$ cat src/rtl/button_pkg.sv
// Shared state encoding and default timing for the pushbutton event reader.
// The defaults assume a 12 MHz clock.
package button_pkg;

  typedef enum logic [2:0] {
    IDLE,
    DB_PRESS,
    HELD,
    LONG,
    DB_RELEASE
  } btn_state_t;

  localparam int CLK_HZ                    = 12_000_000;
  localparam int DEFAULT_DEBOUNCE_CYCLES   = CLK_HZ / 100;  // 10 ms
  localparam int DEFAULT_LONG_PRESS_CYCLES = CLK_HZ;        // 1 s
  localparam int DEFAULT_REPEAT_CYCLES     = CLK_HZ / 6;    // 1/6 s

endpackage

$ cat src/rtl/sync_2ff.sv
// Two-flop synchroniser for a single asynchronous bit.
// The reset value lets an idle-high input come out of reset without a false edge.
module sync_2ff #(
  parameter logic RESET_VALUE = 1'b1
) (
  input  logic clk,
  input  logic rst_n,
  input  logic d,
  output logic q
);

  logic [1:0] sync_reg;

  always_ff @(posedge clk) begin
    if (!rst_n) begin
      sync_reg <= {2{RESET_VALUE}};
    end else begin
      sync_reg <= {sync_reg[0], d};
    end
  end

  assign q = sync_reg[1];

endmodule

$ cat src/rtl/button_event_reader.sv
// Debounces an active-low pushbutton and turns it into press, release,
// long-press and auto-repeat single-cycle events plus a debounced level.
module button_event_reader
  import button_pkg::*;
#(
  parameter int DEBOUNCE_CYCLES   = DEFAULT_DEBOUNCE_CYCLES,
  parameter int LONG_PRESS_CYCLES = DEFAULT_LONG_PRESS_CYCLES,
  parameter int REPEAT_CYCLES     = DEFAULT_REPEAT_CYCLES
) (
  input  logic clk,
  input  logic rst_n,
  input  logic btn_n,
  output logic pressed,
  output logic press_pulse,
  output logic release_pulse,
  output logic long_pulse,
  output logic repeat_pulse,
  output logic hold_active
);

  localparam int DB_W   = $clog2(DEBOUNCE_CYCLES);
  localparam int HOLD_W = $clog2(LONG_PRESS_CYCLES);
  localparam int REP_W  = $clog2(REPEAT_CYCLES);

  localparam logic [DB_W-1:0]   DB_LAST   = DB_W'(DEBOUNCE_CYCLES - 1);
  localparam logic [HOLD_W-1:0] HOLD_LAST = HOLD_W'(LONG_PRESS_CYCLES - 1);
  localparam logic [REP_W-1:0]  REP_LAST  = REP_W'(REPEAT_CYCLES - 1);

  logic btn_s;

  btn_state_t        state_reg, state_next;
  logic [DB_W-1:0]   db_cnt_reg, db_cnt_next;
  logic [HOLD_W-1:0] hold_cnt_reg, hold_cnt_next;
  logic [REP_W-1:0]  rep_cnt_reg, rep_cnt_next;
  logic              long_flag_reg, long_flag_next;

  logic pressed_reg, pressed_next;
  logic press_reg, press_next;
  logic release_reg, release_next;
  logic long_reg, long_next;
  logic repeat_reg, repeat_next;
  logic hold_active_reg, hold_active_next;

  sync_2ff #(
    .RESET_VALUE(1'b1)
  ) u_sync (
    .clk  (clk),
    .rst_n(rst_n),
    .d    (btn_n),
    .q    (btn_s)
  );

  always_ff @(posedge clk) begin
    if (!rst_n) begin
      state_reg       <= IDLE;
      db_cnt_reg      <= '0;
      hold_cnt_reg    <= '0;
      rep_cnt_reg     <= '0;
      long_flag_reg   <= 1'b0;
      pressed_reg     <= 1'b0;
      press_reg       <= 1'b0;
      release_reg     <= 1'b0;
      long_reg        <= 1'b0;
      repeat_reg      <= 1'b0;
      hold_active_reg <= 1'b0;
    end else begin
      state_reg       <= state_next;
      db_cnt_reg      <= db_cnt_next;
      hold_cnt_reg    <= hold_cnt_next;
      rep_cnt_reg     <= rep_cnt_next;
      long_flag_reg   <= long_flag_next;
      pressed_reg     <= pressed_next;
      press_reg       <= press_next;
      release_reg     <= release_next;
      long_reg        <= long_next;
      repeat_reg      <= repeat_next;
      hold_active_reg <= hold_active_next;
    end
  end

  // hold_cnt and rep_cnt are left untouched in DB_RELEASE so a bounce resumes timing
  always_comb begin
    state_next     = state_reg;
    db_cnt_next    = db_cnt_reg;
    hold_cnt_next  = hold_cnt_reg;
    rep_cnt_next   = rep_cnt_reg;
    long_flag_next = long_flag_reg;
    case (state_reg)
      IDLE: begin
        if (!btn_s) begin
          state_next  = DB_PRESS;
          db_cnt_next = '0;
        end
      end
      DB_PRESS: begin
        if (btn_s) begin
          state_next = IDLE;
        end else if (db_cnt_reg == DB_LAST) begin
          state_next    = HELD;
          hold_cnt_next = '0;
        end else begin
          db_cnt_next = db_cnt_reg + 1'b1;
        end
      end
      HELD: begin
        if (btn_s) begin
          state_next  = DB_RELEASE;
          db_cnt_next = '0;
        end else if (hold_cnt_reg == HOLD_LAST) begin
          state_next     = LONG;
          long_flag_next = 1'b1;
          rep_cnt_next   = '0;
        end else begin
          hold_cnt_next = hold_cnt_reg + 1'b1;
        end
      end
      LONG: begin
        if (btn_s) begin
          state_next  = DB_RELEASE;
          db_cnt_next = '0;
        end else if (rep_cnt_reg == REP_LAST) begin
          rep_cnt_next = '0;
        end else begin
          rep_cnt_next = rep_cnt_reg + 1'b1;
        end
      end
      DB_RELEASE: begin
        if (!btn_s) begin
          state_next = long_flag_reg ? LONG : HELD;
        end else if (db_cnt_reg == DB_LAST) begin
          state_next     = IDLE;
          long_flag_next = 1'b0;
        end else begin
          db_cnt_next = db_cnt_reg + 1'b1;
        end
      end
      default: state_next = IDLE;
    endcase
  end

  always_comb begin
    pressed_next     = pressed_reg;
    hold_active_next = hold_active_reg;
    press_next       = 1'b0;
    release_next     = 1'b0;
    long_next        = 1'b0;
    repeat_next      = 1'b0;
    case (state_reg)
      DB_PRESS: begin
        if (!btn_s && db_cnt_reg == DB_LAST) begin
          pressed_next = 1'b1;
          press_next   = 1'b1;
        end
      end
      HELD: begin
        if (!btn_s && hold_cnt_reg == HOLD_LAST) begin
          long_next        = 1'b1;
          hold_active_next = 1'b1;
        end
      end
      LONG: begin
        if (!btn_s && rep_cnt_reg == REP_LAST) begin
          repeat_next = 1'b1;
        end
      end
      DB_RELEASE: begin
        if (btn_s && db_cnt_reg == DB_LAST) begin
          pressed_next     = 1'b0;
          release_next     = 1'b1;
          hold_active_next = 1'b0;
        end
      end
      default: ;
    endcase
  end

  assign pressed       = pressed_reg;
  assign press_pulse   = press_reg;
  assign release_pulse = release_reg;
  assign long_pulse    = long_reg;
  assign repeat_pulse  = repeat_reg;
  assign hold_active   = hold_active_reg;

endmodule

$ cat config.mk
export PLATFORM = asap7
export DESIGN_NAME = button_event_reader
export DESIGN_NICKNAME = d
export VERILOG_FILES = /design/src/rtl/button_pkg.sv /design/src/rtl/sync_2ff.sv /design/src/rtl/button_event_reader.sv
export SDC_FILE = /design/constraint.sdc
export NUM_CORES = 1
export LEC_CHECK = 0
export BUFFER_PORTS_ARGS = -buffer_cell BUFx2_ASAP7_75t_R
export CELL_PAD_IN_SITES_DETAIL_PLACEMENT = 1
export CELL_PAD_IN_SITES_GLOBAL_PLACEMENT = 2
export CORE_MARGIN = 1.5
export CORE_UTILIZATION = 40
export CORNER = WC
export CTS_CLUSTER_SIZE = 28
export DETAILED_ROUTE_END_ITERATION = 8
export GPL_TIMING_DRIVEN = 0
export PLACE_DENSITY = 0.89
export SLEW_MARGIN = 20
export SYNTH_ARGS = -nofsm -noshare
export SYNTH_HDL_FRONTEND = slang
export SYNTH_SLANG_ARGS = --single-unit
export TNS_END_PERCENT = 20
$ cat constraint.sdc
# times in ps, capacitances in fF
create_clock -name clk -period 570 [get_ports clk]
set_input_delay 114 -clock clk [delete_from_list [all_inputs] [get_ports clk]]
set_output_delay 114 -clock clk [all_outputs]
set_load 5 [all_outputs]
# Word level (Yosys, flattened, before mapping)
# Cells that the tools add are included.
# op_classes
addsub,3
mul,0
n_div,0
magnitude_cmp,0
eq_ne,24
n_shift,0
muxes,40
bitwise,0
reduce_logical,23
# op_table
op,count
$mux W24,4
$mux W17,5
$mux W21,4
$pmux W17 S4,1
$pmux W24 S2,1
$pmux W21 S2,1
$add A24 B1 Y24 const B,1
$eq A24 B24 Y1 const B,1
$mux W3,8
$ne A2 B2 Y1 const B,11
$add A21 B1 Y21 const B,1
$eq A21 B21 Y1 const B,1
$reduce_and A5 Y1,4
$add A17 B1 Y17 const B,1
$eq A17 B17 Y1 const B,1
$pmux W3 S5,1
$mux W1,12
$reduce_and A2 Y1,4
$reduce_bool A2 Y1,4
$eq A3 B2 Y1 const B,2
$ne A2 B1 Y1 const B,3
$ne A3 B2 Y1 const B,2
$pmux W1 S2,3
$reduce_and A3 Y1,2
9 further kinds,12
# totals
ff_bits,74
latchBits,0
mem_bits_rw,0
rom_bits,0
input_bits,3
out_inout_bits,6
elab_cells,102
mem_count,0

# Logic depth before layout (Yosys ltp)
# Gate-level depths: netlist of run 1.
# depth
depth_word,4
depth_mapped,10

# Cells and area by module
# From an unflattened synthesis of run 1, not the netlist that was laid out.
# unflattened
hier_cells,431
area_unflattened_um2,56.118
# by_module_without_submodules
module,instances,cells_each,area_each_um2,seq_area_each_um2
button_event_reader,1,425,55.142,20.704
sync_2ff,1,6,0.977,0.583

# Worst setup path before layout of run 1
# No wires, ideal clock.
# synth_path
path_type,register -> register
startpoint,reg state_reg[1]
endpoint,reg db_cnt_reg[7]
arrival_time_ps,497.4
t_required_ps,562.1
setup_slack_ps,64.7
path_stages_with_launch,9
path_buffers,2
period_less_slack_ps,505.3
cell_sequence,DFFHQNx1 BUFx12f INVx8 OR3x2 AO22x2 OR5x1 OR4x1 OA211x2 BUFx6f
# synth_via
elab_chain_len,4
elab_cells_between_ends,13
# synth_lines
element,line,rtl
start: declaration,button_event_reader.sv:31,"btn_state_t state_reg, state_next;"
start signal: assignment,button_event_reader.sv:67,state_reg <= state_next;
$eq A3 B2 Y1,button_event_reader.sv:88,case (state_reg)
$reduce_or A2 Y1 (no source line),-,
$ne A2 B1 Y1 (no source line) / $reduce_bool A4 Y1 (equally long branches),-,
$reduce_and A5 Y1 (no source line),-,
end signal: assignment,button_event_reader.sv:68,db_cnt_reg <= db_cnt_next;
end: declaration,button_event_reader.sv:32,"logic [DB_W-1:0] db_cnt_reg, db_cnt_next;"
# Several ways; a longest one is shown, not always the timed one.
# A chain may end at the register's enable or synchronous reset.

# Worst setup path after layout of run 1
# layout_path
startpoint,reg state_reg[2]
endpoint,reg db_cnt_reg[7]
# Same word-level chain as after synthesis.

==> report_table.html, run 1 <==
<table>
<tr><th>Metric</th><th>Value</th></tr>
<tr><th colspan="2">Timing</th></tr>
<tr><td>Number of hold-slack violations in the final timing report</td><td>0</td></tr>
<tr><td>Final TNS setup</td><td>0 ps</td></tr>
<tr><td>Final worst slack</td><td>18.4 ps</td></tr>
<tr><td>Post-route clock skew</td><td>6.67 ps</td></tr>
<tr><td>Count of pins over their slew limit</td><td>0</td></tr>
<tr><td>Time the worst path needs with I/O delays and setup</td><td>552 ps</td></tr>
<tr><td>Achievable clock frequency</td><td>1.81 GHz</td></tr>
<tr><td>Final worst-path cycle share</td><td>96.8%</td></tr>
<tr><td>Max-slew headroom at the worst pin</td><td>67.1%</td></tr>
<tr><td>Actual slew at the worst max-slew pin</td><td>105 ps</td></tr>
<tr><td>Setup repair after global routing missed its margin</td><td>no</td></tr>
<tr><td>Number of setup violations in the final report</td><td>0</td></tr>
<tr><th colspan="2">Critical path</th></tr>
<tr><td>Endpoint of the worst register-to-register path</td><td>db_cnt_reg[7]$_SDFFE_PN0P_</td></tr>
<tr><td>Setup slack of the most critical reg-to-reg path</td><td>18 ps</td></tr>
<tr><td>Critical Path RT</td><td>664 ps</td></tr>
<tr><td>Crit. path cell count</td><td>7</td></tr>
<tr><td>Crit-path slowest cell</td><td>DFFHQNx1</td></tr>
<tr><td>Crit-path max FO</td><td>7</td></tr>
<tr><td>Number of buffers and inverters on the critical path</td><td>2</td></tr>
<tr><td>Critical-path cell list</td><td>INVx1 -&gt; AO21x1 -&gt; AND4x1 -&gt; OR5x1 -&gt; OR4x1 -&gt; OA211x2 -&gt; BUFx6f</td></tr>
<tr><td>Crit path launch type</td><td>flip-flop</td></tr>
<tr><td>Cell class contributing the biggest share of worst-path delay</td><td>simple AND/OR/NAND/NOR gates</td></tr>
<tr><td>Highest cell delay on the worst timing path</td><td>106 ps</td></tr>
<tr><td>Category of the most critical setup path</td><td>flip-flop to flip-flop</td></tr>
<tr><td>Crit end category</td><td>flip-flop</td></tr>
<tr><td>Arrival time at the worst endpoint</td><td>645 ps</td></tr>
<tr><td>Cells on worst reg2reg path</td><td>7</td></tr>
<tr><td>Critical register-to-register path startpoint</td><td>state_reg[2]$_SDFFE_PN0P_</td></tr>
<tr><th colspan="2">Placement</th></tr>
<tr><td>Input/output buffers</td><td>7</td></tr>
<tr><td>Last weighted congestion value of the routability-driven placer</td><td>0.538</td></tr>
<tr><td>Pre-CTS setup slack</td><td>24.9 ps</td></tr>
<tr><td>Post-detail-place hpwl</td><td>897 um</td></tr>
<tr><td>Placed Instances</td><td>596</td></tr>
<tr><th colspan="2">Detailed routing</th></tr>
<tr><td>Routed length on M2</td><td>541 um</td></tr>
<tr><td>M3 routed WL</td><td>623 um</td></tr>
<tr><td>DRC errors left</td><td>0</td></tr>
<tr><td>1st-pass router iterations</td><td>3</td></tr>
<tr><td>Routed WL</td><td>1240 um</td></tr>
<tr><td>Routed length per instance</td><td>2.01 um</td></tr>
<tr><td>Via count normalized by instance count</td><td>7.18</td></tr>
<tr><td>DR vias</td><td>4406</td></tr>
<tr><td>Starting DRC count in detailed routing</td><td>100</td></tr>
<tr><td>Count of nets left with antenna violations after detail routing</td><td>0</td></tr>
<tr><td>M4 WL post-DR</td><td>57 um</td></tr>
<tr><td>Highest metal layer with signal wires</td><td>M5</td></tr>
<tr><th colspan="2">Global routing</th></tr>
<tr><td>Largest net degree at the start of global routing</td><td>13</td></tr>
<tr><td>Number of global-route vias before repair</td><td>4203</td></tr>
<tr><td>Global-route congestion overflow total</td><td>0</td></tr>
<tr><td>Overall Global Routing Usage</td><td>6.25%</td></tr>
<tr><td>Global-route wire length before repair</td><td>2000 um</td></tr>
<tr><th colspan="2">Yosys</th></tr>
<tr><td>Area fraction of the dominant cell type after synthesis</td><td>34.1%</td></tr>
<tr><td>Number of unique standard cell types used by synthesis</td><td>41</td></tr>
<tr><td>Total standard cell area after synthesis</td><td>62.5 sq um</td></tr>
<tr><td>Part of the Yosys area used for sequential elements</td><td>34.1%</td></tr>
<tr><td>Synthesized area per cell</td><td>0.125 sq um</td></tr>
<tr><td>Net count after synthesis</td><td>502</td></tr>
<tr><td>Fraction of registers with async set/reset</td><td>0%</td></tr>
<tr><td>Number of warnings printed during yosys synthesis</td><td>1</td></tr>
<tr><td>Library cell with the largest summed area after synthesis</td><td>DFFHQNx1</td></tr>
<tr><td>Top flip-flop cell by instance count after synthesis</td><td>DFFHQNx1</td></tr>
<tr><td>Cell count after synthesis</td><td>499</td></tr>
<tr><td>Dominant cells by area after synthesis</td><td>DFFHQNx1 (34%), AND3x1 (6.7%), OR3x1 (5.3%), INVx1 (4.2%), AND2x2 (3.6%)</td></tr>
<tr><td>Number of synthesized register bits</td><td>73</td></tr>
<tr><th colspan="2">Floorplan</th></tr>
<tr><td>Placement Rows</td><td>45</td></tr>
<tr><td>Height of the die</td><td>15.5 um</td></tr>
<tr><td>Core area</td><td>152 sq um</td></tr>
<tr><td>Die ar.</td><td>240 sq um</td></tr>
<tr><td>Ports</td><td>9</td></tr>
<tr><td>Die extent in x</td><td>15.5 um</td></tr>
<tr><td>Starting density of the core</td><td>41.2%</td></tr>
<tr><th colspan="2">Flow run</th></tr>
<tr><td>Number of maximum-capacitance constraint violations</td><td>0</td></tr>
<tr><th colspan="2">CTS</th></tr>
<tr><td>Root buffer selected by CTS</td><td>BUFx4</td></tr>
<tr><td>Post-cts repair resize count</td><td>0</td></tr>
<tr><td>Number of H-tree levels</td><td>3</td></tr>
<tr><td>Clk Latency, worst-skew pair</td><td>94 ps</td></tr>
<tr><td>Clock sink count</td><td>73</td></tr>
<tr><td>Worst-case clock buffer depth</td><td>2</td></tr>
<tr><td>TritonCTS clock tree</td><td>built</td></tr>
<tr><td>Clock-pin transition on the worst setup and hold timing paths</td><td>37 ps</td></tr>
<tr><td>Number of buffers added by the clock tree synthesis step</td><td>9</td></tr>
<tr><th colspan="2">Cells and area</th></tr>
<tr><td>Flip-flop count of the largest register, all copies and words added</td><td>24</td></tr>
<tr><td>Area growth, synth to finish</td><td>9.13%</td></tr>
<tr><td>Final #Nets</td><td>522</td></tr>
<tr><td>Fraction of layout cells with a size suffix above 1</td><td>31.7%</td></tr>
<tr><td>Final standard cell count with taps included and fillers excluded</td><td>614</td></tr>
<tr><td>Number of inserted diodes</td><td>0</td></tr>
<tr><td># fillers</td><td>954</td></tr>
<tr><th colspan="2">Power</th></tr>
<tr><td>Largest vdd supply drop</td><td>1.35 mV</td></tr>
<tr><td>Leakage power total</td><td>0.897 uW</td></tr>
<tr><td>Pwr dens</td><td>3420 nW/um^2</td></tr>
<tr><th colspan="2">Run status</th></tr>
<tr><td>Run status</td><td>complete, no violations</td></tr>
<tr><th colspan="2">Hold path</th></tr>
<tr><td>Worst Hold Endpoint</td><td>u_sync.sync_reg[0]$_SDFF_PN1_</td></tr>
<tr><td>Min-delay worst type</td><td>input port to flip-flop</td></tr>
<tr><td>Number of cells traversed by the worst hold path</td><td>2</td></tr>
<tr><td>Hold Crit Start</td><td>btn_n</td></tr>
</table>
[placed cells by master (no fill, tap or decap), types with 3 or more instances in the layout]
master     n
AND2x2    26
AND3x1    48
AND4x1    14
AND5x1     8
AO21x1    20
AO31x2     9
AOI21x1    7
AOI221x1   3
BUFx2     33
BUFx3      5
BUFx4      9
BUFx4f     4
DFFHQNx1  73
INVx1     60
NAND2x1   13
NOR2x1    21
NOR3x1     8
OA211x2   15
OA21x2    20
OAI21x1   16
OR2x2     12
OR3x1     38
OR4x1     17
OR5x1      6
XNOR2x2   12
XOR2x2     3
[report_power, final]
group	internal, uW	switching [uW]
registers	119	0.0787
clock network	63.4	43.7
logic	2.14	3.79
[per-stage QoR]
stage	hold slack (ps)	cell area [sq um]	power [uW]	util [%]
after global placement	68.5	65.6	131	43.3
after CTS	50.7	68.0	234	44.9
after detailed placement	70.9	65.6	131	43.3
final	53.5	68.2	233	45.0
after global routing	46.9	68.2	238	45.0
after floorplan	67.4	62.5	129	-
[area by class of cell]
| cell class | instances | area, sq um | share of cell area [%] |
|---|---|---|---|
| timing repair buffer | 9 | 0.656 | 0.962 |
| clock inverter | 1 | 0.0729 | 0.107 |
| sequential | 73 | 21.3 | 31.2 |
| inverter | 61 | 2.77 | 4.06 |
| tap | 90 | 2.62 | 3.85 |
| clock buffer | 15 | 2.35 | 3.44 |
| multi-input combinational | 332 | 35.6 | 52.2 |
| buffer | 33 | 2.86 | 4.19 |
[worst max-delay path by stage]
stage / from / end / slack [ps]
2_1_floorplan: state_reg[1]$_SDFFE_PN0P_ / db_cnt_reg[7]$_SDFFE_PN0P_ / 65
3_3_place_gp: hold_cnt_reg[0]$_SDFFE_PN0P_ / rep_cnt_reg[6]$_SDFFE_PN0P_ / 27
3_5_place_dp: state_reg[2]$_SDFFE_PN0P_ / db_cnt_reg[7]$_SDFFE_PN0P_ / 25
4_1_cts: hold_cnt_reg[0]$_SDFFE_PN0P_ / rep_cnt_reg[6]$_SDFFE_PN0P_ / 16
5_1_grt: hold_cnt_reg[1]$_SDFFE_PN0P_ / rep_cnt_reg[6]$_SDFFE_PN0P_ / 2
6_report: state_reg[2]$_SDFFE_PN0P_ / db_cnt_reg[7]$_SDFFE_PN0P_ / 18
[cell families (layout without fill, tap and decap cells)]
family | count (synthesis) | in the layout | synth area share (%)
xor+xnor | 15 | 15 | 3.85
simple gates | 219 | 219 | 33.7
buf+inv | 94 | 119 | 9.01
compound gates | 98 | 98 | 19.4
flops | 73 | 73 | 34.1
[layer usage]
layer | GRT usage, % | vias up
M1 | - | 1798
M2 | 14.2 | 2475
M3 | 12.8 | 120
M4 | 2.02 | 13
M5 | 1.07 | 0
M6 | 0 | 0
M7 | 0 | -
[synth_stat cells, drive strengths merged (16+ instances only)]
library cell,count
AO21,20
AND2,26
AND3,48
AND4,16
OAI21,16
OR3,39
OR4,18
OA21,20
NOR2,21
BUF,33
INV,61
DFFHQN,73
[repair_timing]
| item | 4_1_cts | 5_1_grt |
|---|---|---|
| setup buffers | 0 | 2 |
| setup endpoints to repair | 0 | 1 |
| hold buffers | 0 | 0 |
| endpoints found under the hold margin | 0 | 0 |
No activity file was read; power rests on OpenSTA's default activity.
==> run 2, diff against run 1 <==
--- a/config.mk
+++ b/config.mk
@@ -8,6 +8,7 @@
 export BUFFER_PORTS_ARGS = -buffer_cell BUFx2_ASAP7_75t_R
 export CELL_PAD_IN_SITES_DETAIL_PLACEMENT = 1
 export CELL_PAD_IN_SITES_GLOBAL_PLACEMENT = 2
+export CORE_ASPECT_RATIO = 1.5
 export CORE_MARGIN = 1.5
 export CORE_UTILIZATION = 40
 export CORNER = WC
==> run 2 against run 1 <==
Worst setup slack got worse by 1.4 ps. Core utilization fell by 0.22 points. Final cell count up 3.3%. Power up 0.75%. Sequential share of layout area shrank 0.25 points. Maximum frequency is 0.26% lower. Design area rose by 0.79%. Critical path type unchanged.
==> report_table.html, run 2 (same netlist as run 1, synthesis figures left out) <==
<table>
<tr><th>Metric</th><th>Value</th></tr>
<tr><th colspan="2">Detailed routing</th></tr>
<tr><td>Routed WL</td><td>1250 um (+1.5%)</td></tr>
<tr><td>Via count normalized by instance count</td><td>6.93 (-3.4%)</td></tr>
<tr><td>1st-pass router iterations</td><td>3 (unchanged)</td></tr>
<tr><td>DRC errors left</td><td>0 (unchanged)</td></tr>
<tr><td>Count of nets left with antenna violations after detail routing</td><td>0 (unchanged)</td></tr>
<tr><td>Routed length per instance</td><td>1.98 um (-1.7%)</td></tr>
<tr><td>DR vias</td><td>4393 (-0.30%)</td></tr>
<tr><td>Starting DRC count in detailed routing</td><td>101 (+1.0%)</td></tr>
<tr><th colspan="2">CTS</th></tr>
<tr><td>Count of hold-fix buffers inserted at cts</td><td>0 (unchanged)</td></tr>
<tr><td>TritonCTS clock tree</td><td>built</td></tr>
<tr><td>Root buffer selected by CTS</td><td>BUFx4</td></tr>
<tr><td>Post-cts repair resize count</td><td>0 (unchanged)</td></tr>
<tr><td>Clock sink count</td><td>73 (unchanged)</td></tr>
<tr><td>Post-CTS setup repair buffer count</td><td>0 (unchanged)</td></tr>
<tr><td>Clock-pin transition on the worst setup and hold timing paths</td><td>37 ps (about the same)</td></tr>
<tr><td>Number of buffers added by the clock tree synthesis step</td><td>9 (unchanged)</td></tr>
<tr><td>Number of H-tree levels</td><td>3 (unchanged)</td></tr>
<tr><td>Clk Latency, worst-skew pair</td><td>94 ps (about the same)</td></tr>
<tr><td>Worst-case clock buffer depth</td><td>2 (unchanged)</td></tr>
<tr><th colspan="2">Global routing</th></tr>
<tr><td>Global-route congestion overflow total</td><td>0 (unchanged)</td></tr>
<tr><td>Overall Global Routing Usage</td><td>6.35% (+0.10 points)</td></tr>
<tr><td>Global-route wire length before repair</td><td>2070 um (+3.3%)</td></tr>
<tr><td>Largest net degree at the start of global routing</td><td>13 (unchanged)</td></tr>
<tr><td>Number of global-route vias before repair</td><td>4383 (+4.3%)</td></tr>
<tr><th colspan="2">Power</th></tr>
<tr><td>Cell internal pwr</td><td>186 uW (+1.1%)</td></tr>
<tr><td>Sequential fraction of design power</td><td>50.7% (-0.4 points)</td></tr>
<tr><td>Power share of the combinational group</td><td>2.8% (about the same)</td></tr>
<tr><td>Pwr dens</td><td>3410 nW/um^2 (about the same)</td></tr>
<tr><td>Net Sw Power</td><td>47.3 uW (-0.71%)</td></tr>
<tr><td>Largest vdd supply drop</td><td>1.41 mV (+4.8%)</td></tr>
<tr><td>Switching portion of total power</td><td>20.2% (-0.30 points)</td></tr>
<tr><td>Leakage power total</td><td>0.896 uW (-0.19%)</td></tr>
<tr><td>Share of power burned in the clock network</td><td>46.4% (+0.4 points)</td></tr>
<tr><th colspan="2">Floorplan</th></tr>
<tr><td>Placement Rows</td><td>56 (+24%)</td></tr>
<tr><td>Starting density of the core</td><td>40.7% (-0.52 points)</td></tr>
<tr><td>Ports</td><td>9 (unchanged)</td></tr>
<tr><td>Height of the die</td><td>18.3 um (+18%)</td></tr>
<tr><td>Die extent in x</td><td>13.2 um (-15%)</td></tr>
<tr><td>Die ar.</td><td>242 sq um (+0.65%)</td></tr>
<tr><td>Core area</td><td>153 sq um (+1.3%)</td></tr>
<tr><th colspan="2">Hold path</th></tr>
<tr><td>Min-delay worst type</td><td>input port to flip-flop</td></tr>
<tr><td>Number of cells traversed by the worst hold path</td><td>2 (unchanged)</td></tr>
<tr><th colspan="2">Timing</th></tr>
<tr><td>Max-slew headroom at the worst pin</td><td>67.1% (about the same)</td></tr>
<tr><td>Final TNS setup</td><td>0 ps (unchanged)</td></tr>
<tr><td>Time the worst path needs with I/O delays and setup</td><td>553 ps (+1.44 ps)</td></tr>
<tr><td>Number of hold-slack violations in the final timing report</td><td>0 (unchanged)</td></tr>
<tr><td>Setup repair after global routing missed its margin</td><td>no</td></tr>
<tr><td>Number of setup violations in the final report</td><td>0 (unchanged)</td></tr>
<tr><td>Post-route clock skew</td><td>7.43 ps (+0.761 ps)</td></tr>
<tr><td>Count of pins over their slew limit</td><td>0 (unchanged)</td></tr>
<tr><td>Achievable clock frequency</td><td>1.81 GHz (-0.26%)</td></tr>
<tr><td>Actual slew at the worst max-slew pin</td><td>105 ps (+0.201 ps)</td></tr>
<tr><td>Final worst-path cycle share</td><td>97.0% (+0.25 points)</td></tr>
<tr><th colspan="2">Placement</th></tr>
<tr><td>Input/output buffers</td><td>7 (unchanged)</td></tr>
<tr><td>Placed Instances</td><td>618 (+3.7%)</td></tr>
<tr><td>Last weighted congestion value of the routability-driven placer</td><td>0.516 (-4.1%)</td></tr>
<tr><td>Post-detail-place hpwl</td><td>943 um (+5.2%)</td></tr>
<tr><th colspan="2">Critical path</th></tr>
<tr><td>Arrival time at the worst endpoint</td><td>643 ps (-3 ps)</td></tr>
<tr><td>Crit path launch type</td><td>flip-flop</td></tr>
<tr><td>Critical Path RT</td><td>660 ps (-4 ps)</td></tr>
<tr><td>Crit-path max FO</td><td>10 (+3)</td></tr>
<tr><td>Category of the most critical setup path</td><td>flip-flop to flip-flop</td></tr>
<tr><td>Cells on worst reg2reg path</td><td>10 (+3)</td></tr>
<tr><td>Crit end category</td><td>flip-flop</td></tr>
<tr><th colspan="2">Cells and area</th></tr>
<tr><td>Util after Layout</td><td>44.8% (-0.22 points)</td></tr>
<tr><td>Number of inserted diodes</td><td>0 (unchanged)</td></tr>
<tr><td>Area growth, synth to finish</td><td>9.99%</td></tr>
<tr><td>Most frequent cells in the layout</td><td>DFFHQNx1 (73), INVx1 (60), AND3x1 (48), OR3x1 (38), BUFx2 (32)</td></tr>
<tr><td>Fraction of layout cells with a size suffix above 1</td><td>31.4% (-0.26 points)</td></tr>
<tr><td>Flip-flop count of the largest register, all copies and words added</td><td>24 (unchanged)</td></tr>
<tr><td># fillers</td><td>986 (+3.4%)</td></tr>
<tr><td>Final #Nets</td><td>520 (-0.38%)</td></tr>
<tr><td>Commonest non-fill, non-tap cell in the layout</td><td>DFFHQNx1</td></tr>
<tr><td>Final standard cell count with taps included and fillers excluded</td><td>634 (+3.3%)</td></tr>
<tr><th colspan="2">Run status</th></tr>
<tr><td>Run status</td><td>complete, no violations</td></tr>
<tr><th colspan="2">Flow run</th></tr>
<tr><td>Number of maximum-capacitance constraint violations</td><td>0 (unchanged)</td></tr>
</table>
[run 2: cell types whose count changed in the layout (fill, tap and decap cells not counted)]
cell,delta
BUFx10,+1
BUFx4f,-2
BUFx2,-1
[run 2: layout make-up]
class                      instances  area [sq um]  share of cell area, %
timing repair buffer               7         0.510                  0.743
clock buffer                      15          2.39                   3.48
buffer                            33          2.86                   4.16
clock inverter                     1        0.0729                  0.106
multi-input combinational        332          35.6                   51.8
inverter                          61          2.77                   4.03
sequential                        73          21.3                   31.0
tap                              112          3.27                   4.75
[run 2: layer usage]
layer | vias up | GRT usage [%] | routed length, um
M2 | 2488 | 11.9 | 459
M5 | 0 | 1.62 | 20
M1 | 1794 | - | -
M6 | 0 | 0 | 0
M3 | 91 | 15.4 | 738
M4 | 20 | 1.28 | 35
M7 | - | 0 | 0
[run 2: power groups by stage]
| stage | clock network, uW | registers (uW) | logic [uW] |
|---|---|---|---|
| finish | 109 | 119 | 6.68 |
| global route | 113 | 119 | 7.00 |
| CTS | 110 | 119 | 6.76 |
| detailed placement | 0 | 124 | 6.74 |
| global placement | 0 | 124 | 6.67 |
| floorplan | 0 | 124 | 5.51 |
[run 2: path summary, 6_finish.rpt]
| check | start | end | slack [ps] |
|---|---|---|---|
| worst max-delay path | hold_cnt_reg[0]$_SDFFE_PN0P_ | rep_cnt_reg[6]$_SDFFE_PN0P_ | 17 |
| worst min-delay path | btn_n | u_sync.sync_reg[0]$_SDFF_PN1_ | 57 |
| worst max register to register | hold_cnt_reg[0]$_SDFFE_PN0P_ | rep_cnt_reg[6]$_SDFFE_PN0P_ | 17 |
| worst min register to register | u_sync.sync_reg[0]$_SDFF_PN1_ | u_sync.sync_reg[1]$_SDFF_PN1_ | 70 |
[run 2: metrics by stage]
stage	total power [uW]	setup WS (ps)	hold WS, ps	cell area [sq um]
detailed placement	131	22.9	69.5	66.3
finish	235	17.0	57.2	68.7
global placement	131	23.9	68.6	66.3
CTS	236	13.2	55.0	68.7
global route	239	1.06	49.2	68.7
floorplan	129	64.7	67.4	62.5
[run 2: worst max-delay path, stage by stage, from the launching register on]
cell and delay, ps:
DFFHQNx1 110, OR4x1 64, BUFx3 43, NOR3x1 32, AND4x1 50, BUFx3 41
NAND2x1 25, OA21x2 47, BUFx3 43, OA211x2 60, BUFx2 30
==> run 3, diff against run 2 <==
--- a/config.mk
+++ b/config.mk
@@ -5,7 +5,6 @@
 export SDC_FILE = /design/constraint.sdc
 export NUM_CORES = 1
 export LEC_CHECK = 0
-export BUFFER_PORTS_ARGS = -buffer_cell BUFx2_ASAP7_75t_R
 export CELL_PAD_IN_SITES_DETAIL_PLACEMENT = 1
 export CELL_PAD_IN_SITES_GLOBAL_PLACEMENT = 2
 export CORE_ASPECT_RATIO = 1.5
@@ -14,8 +13,10 @@
 export CORNER = WC
 export CTS_CLUSTER_SIZE = 28
 export DETAILED_ROUTE_END_ITERATION = 8
+export DONT_BUFFER_PORTS = 1
 export GPL_TIMING_DRIVEN = 0
 export PLACE_DENSITY = 0.89
+export RECOVER_POWER = 25
 export SLEW_MARGIN = 20
 export SYNTH_ARGS = -nofsm -noshare
 export SYNTH_HDL_FRONTEND = slang
==> run 3 against run 2 <==
Non-clock buffer count fell by 5. Worst hold slack got worse by 29 ps. Worst setup slack got worse by 1.7 ps. Largest power group unchanged. Highest routed layer unchanged.
==> report_table.html, run 3 (same netlist as run 1, synthesis figures left out) <==
<table>
<tr><th>Metric</th><th>Value</th></tr>
<tr><th colspan="2">Cells and area</th></tr>
<tr><td>Number of inserted diodes</td><td>0 (unchanged)</td></tr>
<tr><td>Commonest non-fill, non-tap cell in the layout</td><td>DFFHQNx1</td></tr>
<tr><td>Most frequent cells in the layout</td><td>DFFHQNx1 (73), INVx1 (59), AND3x1 (48), OR3x1 (38), BUFx2 (27)</td></tr>
<tr><td>Flip-flop count of the largest register, all copies and words added</td><td>24 (unchanged)</td></tr>
<tr><td>Total area of multi-input combinational cells</td><td>35.5 sq um (about the same)</td></tr>
<tr><td># fillers</td><td>981 (-0.51%)</td></tr>
<tr><td>Final #Nets</td><td>515 (-0.96%)</td></tr>
<tr><td>Fraction of layout cells with a size suffix above 1</td><td>30.8% (-0.66 points)</td></tr>
<tr><td>Sequential Area</td><td>21.3 sq um (unchanged)</td></tr>
<tr><td>Area growth, synth to finish</td><td>8.78%</td></tr>
<tr><th colspan="2">Hold path</th></tr>
<tr><td>Number of cells traversed by the worst hold path</td><td>1 (-1)</td></tr>
<tr><td>Min-delay worst type</td><td>input port to flip-flop</td></tr>
<tr><td>Hold Crit Start</td><td>btn_n</td></tr>
<tr><td>Worst Hold Endpoint</td><td>u_sync.sync_reg[0]$_SDFF_PN1_</td></tr>
<tr><th colspan="2">Critical path</th></tr>
<tr><td>Critical register-to-register path startpoint</td><td>state_reg[1]$_SDFFE_PN0P_</td></tr>
<tr><td>Crit-path slowest cell</td><td>OR5x1</td></tr>
<tr><td>Number of buffers and inverters on the critical path</td><td>3 (-1)</td></tr>
<tr><td>CP Launch Point</td><td>state_reg[1]$_SDFFE_PN0P_</td></tr>
<tr><td>Crit-path max FO</td><td>10 (unchanged)</td></tr>
<tr><td>Critical-path cell list</td><td>BUFx12f -&gt; INVx8 -&gt; OR3x2 -&gt; AO22x1 -&gt; OR5x1 -&gt; OR4x1 -&gt; OA211x2 -&gt; BUFx6f</td></tr>
<tr><td>Highest cell delay on the worst timing path</td><td>104 ps (-6 ps)</td></tr>
<tr><td>Endpoint of the worst register-to-register path</td><td>db_cnt_reg[7]$_SDFFE_PN0P_</td></tr>
<tr><td>Arrival time at the worst endpoint</td><td>646 ps (+3 ps)</td></tr>
<tr><td>Setup slack of the most critical reg-to-reg path</td><td>15 ps (-2 ps)</td></tr>
<tr><td>Cells on worst reg2reg path</td><td>8 (-2)</td></tr>
<tr><td>Critical Path RT</td><td>661 ps (about the same)</td></tr>
<tr><td>Category of the most critical setup path</td><td>flip-flop to flip-flop</td></tr>
<tr><td>Cell class contributing the biggest share of worst-path delay</td><td>simple AND/OR/NAND/NOR gates</td></tr>
<tr><td>Crit path launch type</td><td>flip-flop</td></tr>
<tr><td>Crit end category</td><td>flip-flop</td></tr>
<tr><th colspan="2">Global routing</th></tr>
<tr><td>Overall Global Routing Usage</td><td>6.34% (-0.014 points)</td></tr>
<tr><td>Global-route congestion overflow total</td><td>0 (unchanged)</td></tr>
<tr><td>Number of global-route vias before repair</td><td>4321 (-1.4%)</td></tr>
<tr><td>Largest net degree at the start of global routing</td><td>13 (unchanged)</td></tr>
<tr><td>Global-route wire length before repair</td><td>2050 um (-0.97%)</td></tr>
<tr><th colspan="2">Timing</th></tr>
<tr><td>Final TNS setup</td><td>0 ps (unchanged)</td></tr>
<tr><td>Count of pins over their slew limit</td><td>0 (unchanged)</td></tr>
<tr><td>Setup repair after global routing missed its margin</td><td>no</td></tr>
<tr><td>Post-route clock skew</td><td>7.23 ps (-0.195 ps)</td></tr>
<tr><td>Actual slew at the worst max-slew pin</td><td>108 ps (+2.23 ps)</td></tr>
<tr><td>Number of hold-slack violations in the final timing report</td><td>0 (unchanged)</td></tr>
<tr><td>Time the worst path needs with I/O delays and setup</td><td>555 ps (+1.74 ps)</td></tr>
<tr><td>Max-slew headroom at the worst pin</td><td>66.4% (-0.70 points)</td></tr>
<tr><td>Number of setup violations in the final report</td><td>0 (unchanged)</td></tr>
<tr><td>Achievable clock frequency</td><td>1.80 GHz (-0.31%)</td></tr>
<tr><td>Final worst-path cycle share</td><td>97.3% (+0.31 points)</td></tr>
<tr><td>Final worst slack</td><td>15.3 ps (-1.74 ps)</td></tr>
<tr><td>Hold slack</td><td>28.4 ps (-28.8 ps)</td></tr>
<tr><th colspan="2">Floorplan</th></tr>
<tr><td>Height of the die</td><td>18.3 um (unchanged)</td></tr>
<tr><td>Starting density of the core</td><td>40.7% (unchanged)</td></tr>
<tr><td>Core area</td><td>153 sq um (unchanged)</td></tr>
<tr><td>Die extent in x</td><td>13.2 um (unchanged)</td></tr>
<tr><td>Ports</td><td>9 (unchanged)</td></tr>
<tr><td>Die ar.</td><td>242 sq um (unchanged)</td></tr>
<tr><td>Placement Rows</td><td>56 (unchanged)</td></tr>
<tr><th colspan="2">Placement</th></tr>
<tr><td>Post-detail-place hpwl</td><td>935 um (-0.82%)</td></tr>
<tr><td>Input/output buffers</td><td>0 (-7)</td></tr>
<tr><td>Last weighted congestion value of the routability-driven placer</td><td>0.513 (-0.58%)</td></tr>
<tr><td>Pre-CTS setup slack</td><td>24.4 ps (+1.45 ps)</td></tr>
<tr><th colspan="2">Detailed routing</th></tr>
<tr><td>Routed WL</td><td>1260 um (+0.64%)</td></tr>
<tr><td>Count of nets left with antenna violations after detail routing</td><td>0 (unchanged)</td></tr>
<tr><td>DRC errors left</td><td>0 (unchanged)</td></tr>
<tr><td>Routed length per instance</td><td>2.00 um (+1.4%)</td></tr>
<tr><td>DR vias</td><td>4375 (-0.41%)</td></tr>
<tr><td>Routed length on M2</td><td>482 um (+5.0%)</td></tr>
<tr><td>M4 WL post-DR</td><td>34 um (-2.9%)</td></tr>
<tr><td>Starting DRC count in detailed routing</td><td>100 (-0.99%)</td></tr>
<tr><td>1st-pass router iterations</td><td>3 (unchanged)</td></tr>
<tr><td>M3 routed WL</td><td>718 um (-2.7%)</td></tr>
<tr><td>Via count normalized by instance count</td><td>6.96 (+0.38%)</td></tr>
<tr><th colspan="2">CTS</th></tr>
<tr><td>Clock-pin transition on the worst setup and hold timing paths</td><td>36 ps (about the same)</td></tr>
<tr><td>Count of hold-fix buffers inserted at cts</td><td>0 (unchanged)</td></tr>
<tr><td>Clk Latency, worst-skew pair</td><td>93 ps (about the same)</td></tr>
<tr><td>TritonCTS clock tree</td><td>built</td></tr>
<tr><td>Root buffer selected by CTS</td><td>BUFx4</td></tr>
<tr><td>Clock sink count</td><td>73 (unchanged)</td></tr>
<tr><td>Worst-case clock buffer depth</td><td>2 (unchanged)</td></tr>
<tr><td>Number of H-tree levels</td><td>3 (unchanged)</td></tr>
<tr><td>Number of buffers added by the clock tree synthesis step</td><td>9 (unchanged)</td></tr>
<tr><th colspan="2">Power</th></tr>
<tr><td>Post-route total power</td><td>222 uW (-5.4%)</td></tr>
<tr><td>Net Sw Power</td><td>46.9 uW (-0.85%)</td></tr>
<tr><td>Leakage power total</td><td>0.875 uW (-2.3%)</td></tr>
<tr><td>Share of power burned in the clock network</td><td>43.5% (-2.9 points)</td></tr>
<tr><td>Cell internal pwr</td><td>174 uW (-6.5%)</td></tr>
<tr><td>Pwr dens</td><td>3270 nW/um^2 (-4.3%)</td></tr>
<tr><td>Largest vdd supply drop</td><td>1.78 mV (+26%)</td></tr>
<tr><td>Switching portion of total power</td><td>21.1% (+0.97 points)</td></tr>
<tr><td>Sequential fraction of design power</td><td>53.6% (+2.9 points)</td></tr>
<tr><td>Power share of the combinational group</td><td>2.9% (about the same)</td></tr>
<tr><th colspan="2">Run status</th></tr>
<tr><td>Run status</td><td>complete, no violations</td></tr>
<tr><th colspan="2">Flow run</th></tr>
<tr><td>Number of maximum-capacitance constraint violations</td><td>0 (unchanged)</td></tr>
</table>
run 3: cell count changes in the layout (fill, tap and decap cells not counted), sizes merged:
cell,previous run,this run
BUF,55,49
INV,62,63
run 3: routing by layer:
metal  track usage [%]  vias to the layer above  share of wire [%]
M1                   -                     1784                  -
M2                12.3                     2475                 38
M3                14.8                       98                 57
M4                1.20                       18                2.7
M5                1.95                        0                2.1
M6                   0                        0                  0
M7                   0                        -                  0
run 3: power groups by stage:
stage               Combinational [uW]  Sequential (uW)  Clock, uW
global placement                  6.50              124          0
floorplan                         5.51              124          0
detailed placement                6.53              124          0
global route                      6.67              119        102
finish                            6.37              119       96.6
CTS                               6.54              119       98.1
run 3: what timing repair did:
action                                  4_1_cts  5_1_grt
setup buffers                                 0        2
gates resized for setup                       0        1
endpoints found under the setup margin        0        4
run 3: worst register-to-register path, stage delays in order, from the launching register on:
cell,delay (ps)
DFFHQNx1,95
BUFx12f,39
INVx8,15
OR3x2,63
AO22x1,77
OR5x1,105
OR4x1,72
OA211x2,61
BUFx6f,27
run 3: area by class of cell:
class	count	area share, %
clock buffers	14	2.94
repair buffers	2	0.215
multi-input cells	332	52.3
well taps	112	4.81
inverters	61	4.10
flip-flops and latches	73	31.3
clock inverters	2	0.215
plain buffers	33	4.10
run 3: through the flow:
stage	cell area (sq um)	cells	util [%]
2_1_floorplan	62.5	499	-
3_3_place_gp	65.7	611	42.8
3_5_place_dp	65.7	611	42.8
4_1_cts	67.9	627	44.2
5_1_grt	68.0	629	44.3
6_report	68.0	629	44.3
run 3: worst max path at each step:
stage / end / slack [ps] / cells after the start
4_1_cts: rep_cnt_reg[13]$_SDFFE_PN0P_ / 18 / 9
3_5_place_dp: rep_cnt_reg[6]$_SDFFE_PN0P_ / 24 / 10
3_3_place_gp: rep_cnt_reg[6]$_SDFFE_PN0P_ / 26 / 10
5_1_grt: rep_cnt_reg[13]$_SDFFE_PN0P_ / 3 / 9
2_1_floorplan: db_cnt_reg[7]$_SDFFE_PN0P_ / 65 / 8
6_report: db_cnt_reg[7]$_SDFFE_PN0P_ / 15 / 8
